### config.mk
export PLATFORM = ihp-sg13g2
export DESIGN_NAME = day3_loader
export DESIGN_NICKNAME = d
export VERILOG_FILES = /design/src/rtl/day3_pkg.sv /design/src/rtl/day3_prio_enc.sv /design/src/rtl/day3_loader.sv
export SDC_FILE = /design/constraint.sdc
export NUM_CORES = 1
export LEC_CHECK = 0
export BUFFER_PORTS_ARGS = -buffer_cell sg13g2_buf_2
export CAP_MARGIN = 20
export CORE_ASPECT_RATIO = 1.1
export CORE_MARGIN = 25
export CORE_UTILIZATION = 35
export CTS_CLUSTER_SIZE = 8
export DETAILED_ROUTE_END_ITERATION = 10
export PLACE_DENSITY = 0.62
export SLEW_MARGIN = 25
export SYNTH_ARGS = -nofsm -noshare
export SYNTH_HDL_FRONTEND = slang
export SYNTH_SLANG_ARGS = --single-unit
export TNS_END_PERCENT = 30
### constraint.sdc
create_clock -name clk -period 2.3 [get_ports clk]
set_input_delay 0.23 -clock clk [delete_from_list [all_inputs] [get_ports clk]]
set_output_delay 0.23 -clock clk [all_outputs]
set_load 0.02 [all_outputs]
### src/rtl/day3_pkg.sv
// Shared constants and types for the day-3 rucksack loader and solver:
// FSM encoding, ASCII letter bounds, memory geometry and item priority ranges.
package day3_pkg;

  localparam int MEM_DEPTH = 4096;
  localparam int ADDR_W    = 12;
  localparam int MAX_LINE  = 64;

  localparam logic [7:0] ASCII_LC_A = 8'h61;
  localparam logic [7:0] ASCII_LC_Z = 8'h7A;
  localparam logic [7:0] ASCII_UC_A = 8'h41;
  localparam logic [7:0] ASCII_UC_Z = 8'h5A;
  localparam logic [7:0] ASCII_LF   = 8'h0A;
  localparam logic [7:0] ASCII_CR   = 8'h0D;

  localparam logic [7:0] PRIO_LC_MIN = 8'd1;
  localparam logic [7:0] PRIO_LC_MAX = 8'd26;
  localparam logic [7:0] PRIO_UC_MIN = 8'd27;
  localparam logic [7:0] PRIO_UC_MAX = 8'd52;

  typedef enum logic [2:0] {
    IDLE,
    LOAD,
    TERM,
    SENTINEL,
    DONE
  } state_t;

  // A priority value denotes an item only inside one of the two letter ranges.
  function automatic logic prio_valid(input logic [7:0] p);
    return ((p >= PRIO_LC_MIN) && (p <= PRIO_LC_MAX)) ||
           ((p >= PRIO_UC_MIN) && (p <= PRIO_UC_MAX));
  endfunction

endpackage

### src/rtl/day3_prio_enc.sv
// ASCII character to item priority; a result of 0 means the character is not a letter.
module day3_prio_enc
  import day3_pkg::*;
(
  input  logic [7:0] ch,
  output logic [7:0] prio
);

  always_comb begin
    prio = '0;
    if ((ch >= ASCII_LC_A) && (ch <= ASCII_LC_Z))
      prio = PRIO_LC_MIN + (ch - ASCII_LC_A);
    else if ((ch >= ASCII_UC_A) && (ch <= ASCII_UC_Z))
      prio = PRIO_UC_MIN + (ch - ASCII_UC_A);
  end

endmodule

### src/rtl/day3_loader.sv
// Streams an ASCII rucksack list into memory as priorities, one 0 after each
// line and a second 0 at end of file, so the solver sees a double-zero terminator.
module day3_loader #(
  parameter int MEM_DEPTH = day3_pkg::MEM_DEPTH,
  parameter int MAX_LINE  = day3_pkg::MAX_LINE
) (
  input  logic                        clk,
  input  logic                        rst,
  input  logic                        in_valid,
  input  logic [7:0]                  in_data,
  input  logic                        in_last,
  output logic                        in_ready,
  output logic                        wr_en,
  output logic [day3_pkg::ADDR_W-1:0] wr_addr,
  output logic [7:0]                  wr_data,
  output logic [15:0]                 line_count,
  output logic                        error,
  output logic                        done
);
  import day3_pkg::*;

  localparam int LEN_W = $clog2(MAX_LINE + 1);
  localparam logic [LEN_W-1:0]  LEN_MAX    = LEN_W'(MAX_LINE);
  // The top two words are kept free for the final line terminator and the sentinel.
  localparam logic [ADDR_W:0]   ADDR_LIMIT = (ADDR_W+1)'(MEM_DEPTH - 2);
  localparam logic [ADDR_W:0]   ADDR_ONE   = (ADDR_W+1)'(1);
  localparam logic [LEN_W-1:0]  LEN_ONE    = LEN_W'(1);

  function automatic logic [15:0] sat_inc16(input logic [15:0] v);
    return (v == 16'hFFFF) ? v : v + 16'd1;
  endfunction

  state_t             state_q, state_d;
  logic [ADDR_W:0]    addr_q, addr_d;
  logic [LEN_W-1:0]   len_q, len_d;
  logic [7:0]         prio;
  logic               accept;
  logic               wr_en_p0;
  logic [7:0]         wr_data_p0;
  logic               lc_inc;
  logic               err_set;

  day3_prio_enc u_prio_enc (
    .ch   (in_data),
    .prio (prio)
  );

  assign in_ready = (state_q == LOAD) && !rst;
  assign accept   = in_valid && in_ready;

  always_comb begin
    state_d    = state_q;
    addr_d     = addr_q;
    len_d      = len_q;
    wr_en_p0   = 1'b0;
    wr_data_p0 = '0;
    lc_inc     = 1'b0;
    err_set    = 1'b0;
    case (state_q)
      IDLE: state_d = LOAD;
      LOAD: begin
        if (accept) begin
          if (prio_valid(prio)) begin
            if (addr_q >= ADDR_LIMIT) begin
              err_set = 1'b1;
              state_d = TERM;
            end else if (len_q == LEN_MAX) begin
              err_set = 1'b1;
            end else begin
              wr_en_p0   = 1'b1;
              wr_data_p0 = prio;
              addr_d     = addr_q + ADDR_ONE;
              len_d      = len_q + LEN_ONE;
            end
          end else if (in_data == ASCII_LF) begin
            if (len_q != '0) begin
              wr_en_p0 = 1'b1;
              addr_d   = addr_q + ADDR_ONE;
              len_d    = '0;
              lc_inc   = 1'b1;
              err_set  = len_q[0];
            end
          end else if (in_data != ASCII_CR) begin
            err_set = 1'b1;
          end
          if (in_last)
            state_d = TERM;
        end
      end
      // Close a line left open by end of file or by memory overflow.
      TERM: begin
        if (len_q != '0) begin
          wr_en_p0 = 1'b1;
          addr_d   = addr_q + ADDR_ONE;
          len_d    = '0;
          lc_inc   = 1'b1;
          err_set  = len_q[0];
        end
        state_d = SENTINEL;
      end
      SENTINEL: begin
        wr_en_p0 = 1'b1;
        addr_d   = addr_q + ADDR_ONE;
        state_d  = DONE;
      end
      DONE: state_d = DONE;
      default: state_d = IDLE;
    endcase
  end

  // p0 -> p1: register the write port and sticky status.
  always_ff @(posedge clk) begin
    if (rst) begin
      state_q    <= IDLE;
      addr_q     <= '0;
      len_q      <= '0;
      wr_en      <= 1'b0;
      wr_addr    <= '0;
      wr_data    <= '0;
      line_count <= '0;
      error      <= 1'b0;
      done       <= 1'b0;
    end else begin
      state_q <= state_d;
      addr_q  <= addr_d;
      len_q   <= len_d;
      wr_en   <= wr_en_p0;
      if (wr_en_p0) begin
        wr_addr <= addr_q[ADDR_W-1:0];
        wr_data <= wr_data_p0;
      end
      if (lc_inc)
        line_count <= sat_inc16(line_count);
      if (err_set)
        error <= 1'b1;
      done <= (state_d == DONE);
    end
  end

endmodule
==> metrics.txt, run 1 <==
Ports 52; Final Critical Period 1950 ps; violated checks fanout limit; Worst R2R Start addr_q[5]; Longest Clk Path Bufs 2; pins over their fanout limit 1; top_reg_cell synth dfrbpq_1; final wirelength 11.9 mm; Worst Hold Launch in_data[0]; WL/cell about 22 µm; Clk Latency, worst-skew pair approximately 330 ps; synthesized area per cell 15.8 µm²; #FFs+latches synth a little under 60; Worst-path clk slew around 30 ps; Ys Warns 1; vias in the first global route approximately 3000; Finished Cell Area about 7500 µm²; synthesized area around 6300 µm²; Worst IR Drop VDD 5.53 mV; share of the synthesized area in the top cell type 0.462; Starting Density 0.363; worst-path cell chain nand4_1 > or4_1 > and4_2 > a221oi_1 > buf_2 > buf_1 > nand2b_1 > a21oi_1; final net count between 500 and 600; PortBufs 49; Multi-input gate area about 3000 µm²; reg2reg setup slack between 300 and 400 ps; Setup Viol. Count Final 0; Post-synth top cells 59 x dfrbpq_1, 38 x a21oi_1, 37 x nor2_1, 35 x nand2_1, 28 x o21ai_1; most common cell in the netlist dfrbpq_1; clk_skew roughly 5.3 ps; worst-case reg-to-reg path depth 8; die height 190 µm; cells after synthesis between 300 and 400; post-CTS setup buffers 0; critical path's slowest cell a221oi_1; register area share after synthesis 0.462; measured slew at the worst slew-check pin about 560 ps; row count 36; clk root buf buf_4; GPL Wtd Cong a little under 0.5; detailed-router iteration count before antenna repair 4; leading area contributor after synthesis dfrbpq_1; H-tree depth reported by CTS 4; FF+latch area 2890 µm²; f_max just over 0.5 GHz; remaining global-route overflow 0; Synth cell types 36; DR iter-0 viols between 200 and 250; kind of critical path reg2reg; clock sink count 59; Placement Cell Area between 7000 and 8000 µm²; unrepaired setup endpoints after global routing no; Arr. time, crit path between 2000 and 2500 ps; Die ar. ~34000 µm²; CP bufs+invs 2; Max Cap Viol 0; GRT Util Overall 0.0494; post-DR vias/cell 5.65; crit-path max FO 8; Filler cells roughly 1100; vias around 3000; WP data required approximately 2500 ps; status complete, but fails checks; hold buffer count at CTS 0; n_diodes 0; Hold Path End wr_data[0]; DRC viols 0; Die X 177 µm; first-pass GRT wire length 19.1 mm; synth top area cells dfrbpq_1 46%, a21oi_1 5.5%, nor2_1 4.3%, nand2_1 4.1%, o21ai_1 4.1%; final setup TNS 0 ps; CTS tree built; Hold Path Class in2reg; area grow syn2layout 19.4%; initial antenna violation count 0; startpoint types flip-flop; Slew Viols, Final 0; largest net degree at the start of global routing 17; Crit Reg-Reg Endpoint wr_addr[7]; largest stage delay on the critical path between 400 and 500 ps; total CTS buffers 17; relative slew slack 0.777; pwr dens between 300 and 400 nW/µm²; leakage power between 600 and 700 nW; core area ~17000 µm²; ANT nets after route 0; Post-CTS Resized 0; Worst Setup End Kind flip-flop; Hold Crit Depth 3; cell family with most CP delay simple AND/OR/NAND/NOR gates; DP Wirelength 9.30 mm; share of layout cells above drive strength 1 0.140; Hold Violations, Final 0; Final Cycle Share 0.846; n_taps 0
worst max-delay path by stage:
stage	startpoint	endpoint	slack, ps	depth (start not counted)
global route	addr_q[3]	wr_addr[5]	210	8
floorplan	done	addr_q[6]	830	7
finish	addr_q[5]	wr_addr[7]	350	8
detailed placement	in_data[1]	wr_addr[7]	270	10
global placement	in_data[1]	wr_addr[5]	310	9
CTS	addr_q[5]	wr_addr[7]	330	8
area by class of cell:
class                      instances  area share
inverter                          17      0.0124
tie                               61      0.0593
multi-input combinational        299       0.396
timing repair buffer              79      0.0892
sequential                        59       0.387
clock inverter                     5     0.00365
clock buffer                      17      0.0525
worst reg2reg max path, delay by kind of cell (launching register included):
| kind | cells | stage delay [ps] |
|---|---|---|
| and+or+nand+nor | 4 | 670 |
| AOI/OAI and AO/OA | 2 | 530 |
| buffers and inverters | 2 | 380 |
| DFF | 1 | 230 |
metal layers:
metal   part of all wire  global-route usage  wire, µm  vias up
Metal1                 -                   -         -     1653
Metal2              0.58               0.131      6910     1331
Metal3              0.40              0.0728      4820       48
Metal4             0.015                   0       176        0
Metal5                 0                   0         0        -
where the power goes:
part / switching (W) / internal, W
Combinational: 0.0000677 / 0.0000310
Clock: 0.000300 / 0.000529
Sequential: 0.00000359 / 0.00139
cell families (layout without fill, tap and decap cells):
| logic type | after synthesis | after routing | synth area share |
|---|---|---|---|
| XOR/XNOR | 16 | 16 | 0.0371 |
| other | 2 | 61 | 0.00232 |
| buffers and inverters | 37 | 118 | 0.0630 |
| multiplexers | 4 | 4 | 0.0116 |
| AND/OR/NAND/NOR | 200 | 200 | 0.301 |
| flip-flops | 59 | 59 | 0.462 |
| AO/OA/AOI/OAI | 79 | 79 | 0.122 |
state kept, by name, summed over array words and instances (netlist names):
register    flops
addr_q         13
done            1
error           1
len_q           7
line_count     16
state_q         2
wr_addr        12
wr_data         6
wr_en           1
through the flow:
step	hold slack, ps	std cells	utilization	setup WS [ps]	power (W)
after floorplan	285	456	-	833	0.00149
after global placement	284	515	0.409	313	0.00151
after detailed placement	290	515	0.409	273	0.00151
after CTS	148	537	0.433	329	0.00235
after global routing	148	537	0.433	206	0.00242
final	154	537	0.433	355	0.00233
layout by cell type, fill, tap and decap left out, types with 4 or more instances in the layout:
| cell type | netlist | final |
|---|---|---|
| inv_1 | 17 | 22 |
| nand2b_1 | 20 | 20 |
| buf_8 | 3 | 16 |
| xnor2_1 | 10 | 10 |
| and2_1 | 11 | 11 |
| nor3_1 | 7 | 7 |
| xor2_1 | 6 | 6 |
| buf_1 | 10 | 28 |
| dfrbpq_1 | 59 | 59 |
| nor4_1 | 21 | 21 |
| mux2_1 | 4 | 4 |
| a22oi_1 | 4 | 4 |
| a21o_1 | 4 | 4 |
| or3_1 | 9 | 9 |
| nand3_1 | 14 | 14 |
| buf_2 | 1 | 51 |
| tiehi | 1 | 59 |
| a21oi_1 | 38 | 38 |
| nor2_1 | 37 | 37 |
| nand4_1 | 10 | 10 |
| nor2b_1 | 11 | 11 |
| or4_1 | 7 | 7 |
| nand2_1 | 35 | 35 |
| o21ai_1 | 28 | 28 |
| or2_1 | 4 | 4 |
Note: power is estimated with default switching activity, not from simulation.
==> run 2: changes to the inputs <==
Settings changed: ABC_AREA set to 1.
Clock period 2.3 ns to 1.9 ns, I/O delays scaled along.
==> metrics.txt, run 2 <==
P_sw 0.000448 W (+20%); Arr. time, crit path 1970 ps (-180 ps); Ports 52 (unchanged); n_diodes 0 (unchanged); Crit Reg-Reg Endpoint line_count[0]; largest reg by FF count line_count; sequential power share 0.602 (about the same); clk root buf buf_4; Clk Latency, worst-skew pair 330 ps (about the same); synth top area cells dfrbpq_1 49%, nand2_1 7.8%, nor2_1 4.8%, inv_1 4.7%, nand3_1 4.5%; GRT Util Overall 0.0456 (-0.00374); remaining global-route overflow 0 (unchanged); vias in the first global route 2831 (-8.1%); dpl cells 524 (+1.7%); reg2reg setup slack 150 ps (-210 ps); internal power 0.00237 W (+21%); Sw Share 0.159 (-0.00110); Hold Path End addr_q[9]; post-synthesis simple-gate area fraction 0.290 (-0.0110); vias 2820 (-7.0%); Worst-path clk slew 30 ps (about the same); #FFs+latches synth 59 (unchanged); die height 186 µm (-2.2%); GPL Wtd Cong 0.477 (-3.9%); area grow syn2layout 23.6%; Synth cell types 30 (-17%); non-filler instance count after layout 550 (+2.4%); Hold Slack 47.6 ps (-106 ps); top_reg_cell synth dfrbpq_1; f_max 0.570 GHz (+11%); final wirelength 10.4 mm (-12%); H-tree depth reported by CTS 4 (unchanged); PortBufs 49 (unchanged); Starting Density 0.362 (-0.000636); Placement Cell Area 6820 µm² (-3.3%); DP Wirelength 8.36 mm (-10%); share of layout cells above drive strength 1 0.196 (+0.0567); final net count 559 (+2.4%); Ys Warns 1 (unchanged); leakage power 582 nW (-7.7%); Setup Viol. Count Final 0 (unchanged); crit-path max FO 7 (-1); post-DR vias/cell 5.13 (-9.2%); row count 35 (-2.8%); Final Cycle Share 0.924 (+0.0777); clock sink count 59 (unchanged); post-synthesis xor/xnor area fraction 0.0370 (-0.000142); multiplexer share of the synthesized area 0 (-0.0116); worst-path cell chain nand2_2 > nor3_2 > nand4_1 > buf_2 > nor3_2 > nand4_1 > nor3_2 > nand3_1 > buf_1 > nand2_2 > inv_8 > buf_1 > nor2_2 > nor2_1; WP data required 2110 ps (-400 ps); DR iter-0 viols 112 (-47%); share of the synthesized area in the top cell type 0.491 (+0.0289); Hold Path Class in2reg; measured slew at the worst slew-check pin 216 ps (-342 ps); n_taps 0 (unchanged); Worst IR Drop VDD 5.58 mV (+0.91%); Die X 174 µm (-2.1%); Largest register FFs 16 (unchanged); most common cell in the netlist nand2_1; Hold Violations, Final 0 (unchanged); hold buffer count at CTS 0 (unchanged); cells after synthesis 405 (+2.0%); first-pass GRT wire length 16.9 mm (-11%); most common cell after layout, fill and taps aside nand2_1; final setup TNS 0 ps (unchanged); synthesized area 5890 µm² (-5.9%); register area share after synthesis 0.491 (+0.0289); WL/cell 19.0 µm (-15%); unrepaired setup endpoints after global routing no; core area 16300 µm² (-5.7%); Worst Hold Launch rst; Slew Viols, Final 0 (unchanged); pins over their fanout limit 1 (unchanged); largest net degree at the start of global routing 17 (unchanged); Post-synth top cells 63 x nand2_1, 59 x dfrbpq_1, 51 x inv_1, 39 x nor2_1, 29 x nand3_1; status complete, but fails checks; CTS tree built; violated checks fanout limit; startpoint types flip-flop; DRC viols 0 (unchanged); relative slew slack 0.914 (+0.137); Finished Cell Area 7280 µm² (-2.6%); total CTS buffers 17 (unchanged); largest stage delay on the critical path 230 ps (-240 ps); clk_skew 3.07 ps (-2.24 ps); detailed-router iteration count before antenna repair 4 (unchanged); synthesized area per cell 14.5 µm² (-7.7%); compound-gate portion of the synthesized area 0.107 (-0.0158); Gate power share 0.044 (+0.002); critical path's slowest cell dfrbpq_1; Regs by FF count line_count: 16 flops, addr_q: 13 flops, wr_addr: 12 flops; Die ar. 32300 µm² (-4.3%); leading area contributor after synthesis dfrbpq_1; Util after Layout 0.448 (+0.0146); Max Cap Viol 0 (unchanged); ANT nets after route 0 (unchanged); pwr dens 388 nW/µm² (+24%); Longest Clk Path Bufs 2 (unchanged); worst-case reg-to-reg path depth 14 (+6); Final Critical Period 1750 ps (-191 ps); Clock power frac 0.354 (-0.003); Hold Crit Depth 2 (-1); most frequent cells in the layout 63 x nand2_1, 59 x dfrbpq_1, 59 x tiehi; kind of critical path reg2reg; initial antenna violation count 0 (unchanged); Worst R2R Start line_count[1]; CP dominant cell by count nor3_2; Worst Setup End Kind flip-flop; dominant combinational cell family by area after synthesis simple AND/OR/NAND/NOR gates
[run 2: cell count changes after synthesis, sizes merged, moves of 15 or more]
cell	change
inv	+37
nand2	+36
nand2b	-15
nand3	+15
nor2	+18
nor4	-22
[run 2: worst max-delay path, delay by kind of cell, from the launching register on]
family	cells	cell delay, ps
DFF	1	230
and+or+nand+nor	10	1010
buffers and inverters	4	390
[run 2: cell families after synthesis]
| logic type | after synthesis |
|---|---|
| flops | 59 |
| buf+inv | 66 |
| other cells | 2 |
| xor+xnor | 15 |
| simple gates | 199 |
| compound gates | 64 |
[run 2: power groups by stage]
stage          clock (W)  sequential [W]  combinational, W
2_1_floorplan          0         0.00172         0.0000834
3_3_place_gp           0         0.00171          0.000121
3_5_place_dp           0         0.00171          0.000122
4_1_cts          0.00103         0.00170          0.000122
5_1_grt          0.00109         0.00170          0.000142
6_report        0.000999         0.00170          0.000124
[run 2: how the worst max path moves through the flow]
stage,startpoint,to,slack [ps],depth (start not counted)
global placement,line_count[1],line_count[3],160,12
detailed placement,line_count[1],line_count[0],90,12
CTS,line_count[1],line_count[3],80,12
finish,line_count[1],line_count[0],150,14
global route,line_count[1],line_count[6],6,13
floorplan,line_count[0],line_count[9],200,12
[run 2: repair_timing]
action / 4_1_cts / 5_1_grt
setup endpoints to repair: 0 / 15
setup buffers: 0 / 4
gates resized for setup: 0 / 2
endpoints found under the hold margin: 0 / 0
[run 2: final cells by class]
class	count	area, µm²
clock buffers	17	392
fillers	1037	8980
flip-flops and latches	59	2890
multi-input cells	278	2560
clock inverters	5	27.2
tie cells	61	443
repair buffers	76	651
inverters	54	310
[run 2: per-layer routing]
layer	share of wire	wire, µm	vias to the layer above	GRT usage
Metal5	0	0	-	0
Metal3	0.43	4490	37	0.0721
Metal1	-	-	1582	-
Metal4	0.011	116	0	0
Metal2	0.56	5820	1201	0.116
[run 2: per-stage QoR]
step	worst slack [ps]	total power, W
2_1_floorplan	195	0.00180
3_3_place_gp	157	0.00184
3_5_place_dp	88.5	0.00184
4_1_cts	83.9	0.00285
5_1_grt	5.83	0.00293
6_report	145	0.00282
